File: src/rtl/arith_pkg.sv
// Shared arithmetic-unit definitions: serial FSM state encoding and default operand width.
package arith_pkg;
  typedef enum logic [1:0] {
    IDLE = 2'd0,
    RUN  = 2'd1,
    DONE = 2'd2
  } state_t;

  localparam int DEFAULT_WIDTH = 4;
endpackage

File: src/rtl/full_adder_structure.sv
// 1-bit full-adder cell; the per-bit datapath of the serial adder.
module full_adder_structure (
  input  logic cin,
  input  logic a,
  input  logic b,
  output logic cout,
  output logic sum
);
  logic w_axb;

  assign w_axb = a ^ b;
  assign sum   = w_axb ^ cin;
  assign cout  = (a & b) | (w_axb & cin);
endmodule

File: src/rtl/serial_adder_nbit.sv
// Bit-serial WIDTH-bit adder: one full-adder cell, LSB first, one bit per clock.
module serial_adder_nbit
  import arith_pkg::*;
#(
  parameter int WIDTH = DEFAULT_WIDTH
) (
  input  logic             clk,
  input  logic             rst_n,
  input  logic             start,
  input  logic [WIDTH-1:0] a,
  input  logic [WIDTH-1:0] b,
  input  logic             cin,
  output logic             busy,
  output logic             done,
  output logic [WIDTH-1:0] sum,
  output logic             cout
);
  localparam int             CW   = $clog2(WIDTH + 1);
  localparam logic [CW-1:0]  LAST = CW'(WIDTH - 1);

  state_t           r_state, w_nstate;
  logic [WIDTH-1:0] r_a_sh, r_b_sh, r_s_sh, w_s_nxt;
  logic [WIDTH-1:0] r_sum;
  logic [CW-1:0]    r_cnt;
  logic             r_carry, r_cout, r_done;
  logic             w_s, w_c;

  full_adder_structure u_fa (
    .cin  (r_carry),
    .a    (r_a_sh[0]),
    .b    (r_b_sh[0]),
    .cout (w_c),
    .sum  (w_s)
  );

  // Sum bits enter at the MSB so the final shift leaves bit 0 in place.
  generate
    if (WIDTH == 1) begin : g_w1
      assign w_s_nxt = w_s;
    end else begin : g_wn
      assign w_s_nxt = {w_s, r_s_sh[WIDTH-1:1]};
    end
  endgenerate

  always_ff @(posedge clk or negedge rst_n) begin
    if (!rst_n) r_state <= IDLE;
    else        r_state <= w_nstate;
  end

  always_comb begin
    w_nstate = r_state;
    case (r_state)
      IDLE:    if (start) w_nstate = RUN;
      RUN:     if (r_cnt == LAST) w_nstate = DONE;
      DONE:    w_nstate = IDLE;
      default: w_nstate = IDLE;
    endcase
  end

  always_ff @(posedge clk or negedge rst_n) begin
    if (!rst_n) begin
      r_a_sh  <= '0;
      r_b_sh  <= '0;
      r_s_sh  <= '0;
      r_carry <= 1'b0;
      r_cnt   <= '0;
      r_sum   <= '0;
      r_cout  <= 1'b0;
      r_done  <= 1'b0;
    end else begin
      r_done <= 1'b0;
      case (r_state)
        IDLE: begin
          if (start) begin
            r_a_sh  <= a;
            r_b_sh  <= b;
            r_s_sh  <= '0;
            r_carry <= cin;
            r_cnt   <= '0;
          end
        end
        RUN: begin
          r_a_sh  <= r_a_sh >> 1;
          r_b_sh  <= r_b_sh >> 1;
          r_s_sh  <= w_s_nxt;
          r_carry <= w_c;
          r_cnt   <= r_cnt + CW'(1);
          if (r_cnt == LAST) begin
            r_sum  <= w_s_nxt;
            r_cout <= w_c;
            r_done <= 1'b1;
          end
        end
        default: ;
      endcase
    end
  end

  assign busy = (r_state != IDLE);
  assign done = r_done;
  assign sum  = r_sum;
  assign cout = r_cout;
endmodule

File: config.mk
export PLATFORM = ihp-sg13g2
export DESIGN_NAME = serial_adder_nbit
export DESIGN_NICKNAME = d
export VERILOG_FILES = /design/src/rtl/arith_pkg.sv /design/src/rtl/full_adder_structure.sv /design/src/rtl/serial_adder_nbit.sv
export SDC_FILE = /design/constraint.sdc
export NUM_CORES = 1
export LEC_CHECK = 0
export ABC_AREA = 0
export BUFFER_PORTS_ARGS = -buffer_cell sg13g2_buf_4
export CAP_MARGIN = 15
export CORE_AREA = 20 20 83 86
export DETAILED_ROUTE_END_ITERATION = 8
export DIE_AREA = 0 0 103 106
export GPL_ROUTABILITY_DRIVEN = 1
export PLACE_DENSITY = 0.72
export SLEW_MARGIN = 15
export SYNTH_ARGS = -nofsm -noshare
export SYNTH_HDL_FRONTEND = slang
export SYNTH_SLANG_ARGS = --single-unit
File: constraint.sdc
create_clock -name clk -period 1.31 [get_ports clk]
set_input_delay 0.262 -clock clk [delete_from_list [all_inputs] [get_ports clk]]
set_output_delay 0.262 -clock clk [all_outputs]
set_load 0.05 [all_outputs]
==> impl_metrics.yaml, run 1 <==
routing:
  drtIter0Drc: 76
  vias: 788
  wirelength_um: 3150
  antenna_left: 0
  drc: 0
  via_per_inst: 6.16
  wl_per_cell_um: 24.6
  drt-pass1-iter-count: 4
setup_path:
  slowest_delay_ns: 0.27
  reg2reg_depth: 3
  critPathCaptureType: "primary output"
  critPathMaxFanout: 7
  start_kind: "flip-flop"
  crit_required_ns: 1.05
  rrSetupSlack_ns: 0.35
  cp_slowest_cell: "dfrbpq_1"
  critPathKind: "flip-flop to primary output"
  worstPathCellList: "buf_2 -> or2_1 -> buf_4"
  worstSetupStartpoint: "r_state[1]"
  endpoint: "busy"
  worstPathArrival_ns: 0.85
  rr_startpoint: "r_cnt[0]"
  r2r-end: "sum[0]"
synthesis:
  synth_cell_types: 23
  netlist_area_um2: 1870
  avgSynthCellArea_um2: 19.1
  synth_ff_type: "dfrbpq_1"
  syn_nets: 110
  ys_ff_latch: 23
  synth-seq-area-share_pct: 60.2
  ys_warn_count: 1
  netlist_instances: 98
clocking:
  cts.htree.levels: 2
  cts_root_buf: "buf_2"
  hold_buffers: 0
  cts_resized: 0
  cts_tree: "done"
  path_clk_slew_ns: 0.06
  clock_latency_ns: 0.19
  cts_buffers: 5
  cts_sinks: 23
  post-cts-setup-buffers: 0
  clk_path_buf_depth: 2
floorplanning:
  die_x_um: 103
  rows: 16
  io_pins: 19
  fp.dieArea_um2: 10900
  start_util_pct: 49.6
  core-area_um2: 3770
  taps: 0
  die_h_um: 106
place:
  pre_cts_ws_ns: 0.374
  dp.final_hpwl_um: 2450
  placed_area_um2: 2180
  portBuffers: 18
  dp_cells: 122
  gp_routability_congestion: 0.525
global_route:
  grt_pass1_vias: 857
  antenna_found_initial: 0
  grt_max_degree: 9
  track_usage_pct: 4.29
  gr-total-overflow: 0
  grt_pass1_wl_um: 5020
sta:
  fmax_mhz: 900
  fin_ws_ns: 0.199
  rsz0062_at_grt: "no"
  slew_headroom_pct: 91.5
  min_period_ns: 1.11
  period_share_pct: 84.8
  drv_fanout: 0
  slew_violations: 0
  clock_skew_ns: 0.00441
  hold_viol_final: 0
  setup_violations: 0
  worst_slew_pin_slew_ns: 0.213
  fin_tns_setup_ns: 0
final_layout:
  seq_area_um2: 1130
  drive_gt1_share_pct: 21.1
  multi_input_area_um2: 689
  fin_cells: 128
  n_fill_cell: 192
  final_nets: 141
  antennaDiodeCount: 0
  area_growth_pct: 19.0
  final_area_um2: 2230
pwr:
  leakagePower_nw: 111
  power_density_nw_per_um2: 1080
  power_mw: 2.41
  peakVddDrop_v: 0.00777
run_status:
  status: "complete, no violations"
min_path:
  worstHoldPathType: "input pin to asynchronous set/reset pin"
run:
  drv_cap: 0
==> final cells by class <==
type                            instances  share of cell area (%)
Multi-Input combinational cell         66                    30.9
Clock inverter                          1                   0.244
Inverter                                6                    1.47
Timing Repair Buffer                   27                    14.7
Clock buffer                            5                    2.04
Sequential cell                        23                    50.6
==> stage by stage <==
| step | utilization (%) | hold slack (ns) |
|---|---|---|
| 6_report | 59.0 | 0.253 |
| 5_1_grt | 59.0 | 0.233 |
| 4_1_cts | 59.0 | 0.246 |
| 3_5_place_dp | 57.7 | 0.292 |
| 3_3_place_gp | 57.7 | 0.288 |
| 2_1_floorplan | - | 0.271 |
==> cell usage in the layout, fill, tap and decap left out, types with 2 or more instances in the layout <==
master	n
and2_1	2
dfrbpq_1	23
inv_1	7
a22oi_1	8
nand2_1	3
nor2_1	3
nor2b_1	4
o21ai_1	25
buf_4	18
or2_1	3
mux2_1	5
a21o_1	3
buf_1	8
buf_2	6
==> where the power goes <==
| part | switching, mW | internal (mW) | total [mW] |
|---|---|---|---|
| sequential | 0.126 | 1.32 | 1.44 |
| clock | 0.136 | 0.0786 | 0.214 |
| combinational | 0.413 | 0.338 | 0.751 |
| total | 0.674 | 1.73 | 2.41 |
==> registers in the layout (all words and copies together) (netlist names) <==
name / count
r_state: 2
sum: 4
r_a_sh: 4
cout: 1
r_carry: 1
r_cnt: 3
done: 1
r_s_sh: 3
r_b_sh: 4
==> synthesized netlist by cell type (all sizes together) (2+ instances only) <==
master | number | area share (%)
mux2 | 5 | 4.8
inv | 6 | 1.7
nand2 | 3 | 1.2
and2 | 2 | 0.97
nor2 | 4 | 1.7
a21o | 3 | 2.0
nand2b | 2 | 1.3
o21ai | 25 | 12
a22oi | 8 | 4.6
or2 | 3 | 1.5
buf | 3 | 1.3
dfrbpq | 23 | 60
nor2b | 5 | 2.6
==> worst max-delay path: cells and delay by family (launching register included) <==
kind                   cells  cell delay (ns)
DFF                        1             0.27
buffers and inverters      2             0.28
and+or+nand+nor            1             0.11
==> metal layers <==
layer	routed length, um	GRT usage [%]	vias up	part of all wire (%)
Metal2	1670	10.4	354	53
Metal1	-	-	423	-
Metal3	1440	7.21	8	46
Metal4	18	0	3	0.57
Metal5	21	0	-	0.67
==> cells by family (layout without fill, tap and decap cells) <==
family	Yosys count	after routing	share of synthesized area (%)
compound gates	38	38	20.0
mux	5	5	4.85
flops	23	23	60.2
xor+xnor	2	2	1.55
buf+inv	9	39	3.00
simple gates	21	21	10.4
==> worst min-delay path by stage <==
stage               slack [ns]  cells past startpoint         to      start
floorplan                 0.27                      2  r_b_sh[1]  r_b_sh[1]
global placement          0.29                      2  r_b_sh[1]  r_b_sh[1]
detailed placement        0.29                      2  r_b_sh[2]  r_b_sh[2]
CTS                       0.25                      1  r_s_sh[1]      rst_n
global route              0.23                      1  r_s_sh[2]      rst_n
finish                    0.25                      1  r_s_sh[1]      rst_n
Note: power is estimated with default switching activity, not from simulation.
==> inputs of run 2 (changes only) <==
Settings changed: PLACE_DENSITY 0.72 to 0.74.
Clock period 1.31 ns to 1.02 ns, I/O delays scaled along.
==> run 2 against run 1 <==
Compared with the run above:
- non-clock buffer count grew 2
- worst hold slack worse by 0.046 ns
- total power increased by 28%
- die area stayed put
- critical path depth fell by 1
- clock skew up 0.0026 ns
- clock power rose by 29%
- final area rose by 0.65%
- largest cell class unchanged
- largest power group unchanged
==> impl_metrics.yaml, run 2 (synthesis gave the netlist of run 1 again) <==
run_status:
  status: "complete, no violations"
final_layout:
  area_growth_pct: 19.8
  layout_commonest_cell: "o21ai_1"
  final_cell_mix: "o21ai_1 (25), dfrbpq_1 (23), buf_4 (18), buf_1 (10), a22oi_1 (8)"
  drive_gt1_share_pct: 20.8
  n_fill_cell: 196
  final_nets: 143
  antennaDiodeCount: 0
pwr:
  p_int_mw: 2.23
  switching_share_pct: 27.9
  power_frac_comb_pct: 31.0
  switchingPower_uw: 861
  power_density_nw_per_um2: 1380
  leakagePower_nw: 110
  peakVddDrop_v: 0.00742
  p_clk_share_pct: 8.9
  pwr-share-seq_pct: 60.1
clocking:
  cts_buffers: 5
  path_clk_slew_ns: 0.07
  cts.htree.levels: 2
  hold_buffers: 0
  post-cts-setup-buffers: 0
  clk_path_buf_depth: 2
  cts_root_buf: "buf_2"
  cts_sinks: 23
  cts_tree: "done"
  clock_latency_ns: 0.19
  cts_resized: 0
sta:
  slew_violations: 0
  drv_fanout: 0
  min_period_ns: 0.935
  rsz0062_at_grt: "no"
  worst_slew_pin_slew_ns: 0.232
  slew_headroom_pct: 90.7
  fin_tns_setup_ns: 0
  hold_viol_final: 0
  period_share_pct: 91.7
  hold_ws_ns: 0.207
  fmax_mhz: 1070
  clock_skew_ns: 0.00698
  setup_violations: 0
floorplanning:
  fp.dieArea_um2: 10900
  io_pins: 19
  core-area_um2: 3770
  taps: 0
  die_h_um: 106
  die_x_um: 103
  start_util_pct: 49.6
  rows: 16
routing:
  antenna_left: 0
  via_per_inst: 6.08
  wirelength_um: 3040
  drc: 0
  wl_metal2_um: 1570
  drtIter0Drc: 39
  route.metal4.wl_um: 47
  metal3_length_um: 1420
  drt-pass1-iter-count: 3
  vias: 790
  wl_per_cell_um: 23.4
global_route:
  grt_pass1_wl_um: 5060
  antenna_found_initial: 0
  grt_pass1_vias: 840
  gr-total-overflow: 0
  grt_max_degree: 9
  track_usage_pct: 4.38
place:
  dp.final_hpwl_um: 2380
  gp_routability_congestion: 0.517
  portBuffers: 18
setup_path:
  start_kind: "flip-flop"
  critPathMaxFanout: 8
  critPathKind: "flip-flop to primary output"
  critPathCaptureType: "primary output"
  crit_required_ns: 0.82
  worstPathArrival_ns: 0.73
  slowest_delay_ns: 0.27
  cp_slowest_cell: "dfrbpq_1"
  reg2reg_depth: 4
  worstPathCellList: "or2_1 -> buf_4"
run:
  drv_cap: 0
min_path:
  worstHoldPathType: "input pin to asynchronous set/reset pin"
run 2: critical path: cells and delay by family (launching register included):
kind | cells | cell delay (ns)
flops | 1 | 0.27
buf+inv | 1 | 0.13
simple gates | 1 | 0.14
run 2: per-layer routing:
metal / track usage [%] / vias to the layer above / share of wire, %
Metal5: 0 / - / 0
Metal4: 0 / 0 / 1.5
Metal3: 6.88 / 6 / 47
Metal2: 11.3 / 357 / 52
Metal1: - / 427 / -
run 2: power by group through the flow:
stage	Sequential [mW]	Combinational (mW)	Clock, mW
final	1.86	0.960	0.275
after floorplan	1.97	0.552	0
after CTS	1.86	0.967	0.286
after global routing	1.88	1.06	0.321
after detailed placement	1.88	0.965	0
after global placement	1.88	0.943	0
run 2: final timing paths:
kind / startpoint / slack [ns] / to
max: r_state[1] / 0.08 / busy
min: rst_n / 0.21 / r_state[0]
max reg2reg: r_state[0] / 0.12 / r_a_sh[0]
min reg2reg: sum[3] / 0.30 / sum[3]
max in group asynchronous: rst_n / 0.51 / r_cnt[1]
min in group clk: a[3] / 0.21 / r_a_sh[3]
run 2: cell type report:
type,count,area [um^2],share of cell area [%]
Sequential cell,23,1130,50.2
Multi-Input combinational cell,66,689,30.7
Timing Repair Buffer,29,343,15.3
Clock buffer,5,45.4,2.02
Inverter,6,32.7,1.46
Clock inverter,1,5.44,0.243
run 2: metrics by stage:
stage                     instance area (um^2)  instances  util, %  power, mW  worst slack (ns)
after floorplan                           1870         98        -       2.52             0.219
after global placement                    2190        124     58.1       2.82             0.159
after detailed placement                  2190        124     58.1       2.85             0.149
after CTS                                 2240        130     59.4       3.11            0.0699
after global routing                      2240        130     59.4       3.26            0.0181
final                                     2240        130     59.4       3.09            0.0847
==> inputs of run 3 (changes only) <==
Settings changed: PLACE_DENSITY 0.74 to 0.72.
Clock period 1.02 ns to 1.1 ns, I/O delays scaled along.
==> run 3 against run 2 <==
Compared with the run above:
- non-clock buffer count shrank 2
- wire length grew 5.8%
- register-to-register slack gained 0.05 ns
- clock skew grew 0.0043 ns
- cell count shrank 1.5%
- critical path depth is the same
- largest cell class unchanged
==> impl_metrics.yaml, run 3 (synthesis gave the netlist of run 1 again) <==
setup_path:
  worstPathCellList: "or2_1 -> buf_4"
  critPathCaptureType: "primary output"
  worstPathArrival_ns: 0.75
  slowest_delay_ns: 0.29
  critPathMaxFanout: 8
  cp_slowest_cell: "dfrbpq_1"
  start_kind: "flip-flop"
  critPathKind: "flip-flop to primary output"
  crit_required_ns: 0.88
  rrSetupSlack_ns: 0.17
sta:
  rsz0062_at_grt: "no"
  drv_fanout: 0
  fin_tns_setup_ns: 0
  setup_violations: 0
  slew_violations: 0
  fmax_mhz: 1030
  worst_slew_pin_slew_ns: 0.226
  clock_skew_ns: 0.0113
  min_period_ns: 0.973
  slew_headroom_pct: 91.0
  hold_viol_final: 0
  period_share_pct: 88.4
  hold_ws_ns: 0.202
global_route:
  grt_max_degree: 9
  top_usage_layer: "Metal2"
  use_metal4_pct: 0
  grt_use_metal2_pct: 11.3
  grt_use_metal3_pct: 6.81
  gr-total-overflow: 0
  track_usage_pct: 4.35
  grt_pass1_wl_um: 5040
  grt_pass1_vias: 826
  antenna_found_initial: 0
final_layout:
  seq_area_um2: 1130
  antennaDiodeCount: 0
  drive_gt1_share_pct: 21.1
  final_cell_mix: "o21ai_1 (25), dfrbpq_1 (23), buf_4 (18), a22oi_1 (8), buf_1 (8)"
  n_fill_cell: 201
  layout_commonest_cell: "o21ai_1"
  area_growth_pct: 19.0
  final_nets: 141
  multi_input_area_um2: 689
floorplanning:
  die_x_um: 103
  io_pins: 19
  start_util_pct: 49.6
  rows: 16
  core-area_um2: 3770
  fp.dieArea_um2: 10900
  taps: 0
  die_h_um: 106
pwr:
  switchingPower_uw: 813
  p_int_mw: 2.06
  switching_share_pct: 28.3
  p_clk_share_pct: 9.4
  power_density_nw_per_um2: 1290
  power_frac_comb_pct: 30.5
  leakagePower_nw: 110
  pwr-share-seq_pct: 60.1
  peakVddDrop_v: 0.00604
routing:
  antenna_left: 0
  via_per_inst: 6.08
  wirelength_um: 3210
  vias: 778
  drt-pass1-iter-count: 4
  drc: 0
  drtIter0Drc: 40
  wl_per_cell_um: 25.1
clocking:
  clk_path_buf_depth: 2
  cts_tree: "done"
  cts_buffers: 5
  post-cts-setup-buffers: 0
  cts_sinks: 23
  cts_root_buf: "buf_2"
  clock_latency_ns: 0.20
  hold_buffers: 0
  cts_resized: 0
  path_clk_slew_ns: 0.07
  cts.htree.levels: 2
min_path:
  worstHoldPathType: "input pin to asynchronous set/reset pin"
run_status:
  status: "complete, no violations"
run:
  drv_cap: 0
place:
  portBuffers: 18
  dp.final_hpwl_um: 2540
  gp_routability_congestion: 0.519
[run 3: cell types whose count changed in the layout (fill, tap and decap cells not counted), sizes merged]
cell  change
buf       -2
[run 3: worst paths after layout]
kind	from	end	cells past startpoint
worst max register to register	r_cnt[0]	sum[0]	3
max in group asynchronous	rst_n	r_carry	2
min in group clk	b[1]	r_b_sh[1]	3
worst max-delay path	r_state[1]	busy	2
worst min-delay path	rst_n	r_a_sh[1]	1
worst min register to register	r_b_sh[2]	r_b_sh[2]	2
[run 3: layer usage]
layer / part of all wire [%] / routed length [um]
Metal2: 54 / 1750
Metal3: 44 / 1420
Metal4: 1.4 / 46
Metal5: 0 / 0
[run 3: critical path, delay by kind of cell, from the launching register on]
kind	cells	cell delay, ns
buffers and inverters	1	0.13
and+or+nand+nor	1	0.14
DFF	1	0.29
[run 3: per-stage QoR]
step,area [um^2],util (%),instances,power (mW),setup slack (ns)
4_1_cts,2230,59.0,128,2.89,0.110
5_1_grt,2230,59.0,128,3.01,0.0409
3_3_place_gp,2180,57.7,122,2.61,0.196
3_5_place_dp,2180,57.7,122,2.64,0.190
2_1_floorplan,1870,-,98,2.34,0.299
6_report,2230,59.0,128,2.87,0.127
[run 3: power by group through the flow]
| stage | Clock, mW | Combinational [mW] | Sequential (mW) |
|---|---|---|---|
| 3_5_place_dp | 0 | 0.882 | 1.75 |
| 2_1_floorplan | 0 | 0.512 | 1.82 |
| 3_3_place_gp | 0 | 0.871 | 1.74 |
| 4_1_cts | 0.272 | 0.884 | 1.73 |
| 6_report | 0.270 | 0.878 | 1.73 |
| 5_1_grt | 0.303 | 0.945 | 1.76 |
[run 3: layout make-up]
class                      instances  share of cell area, %
inverter                           6                   1.47
clock inverter                     1                  0.244
multi-input combinational         66                   30.9
sequential                        23                   50.6
timing repair buffer              27                   14.7
clock buffer                       5                   2.04
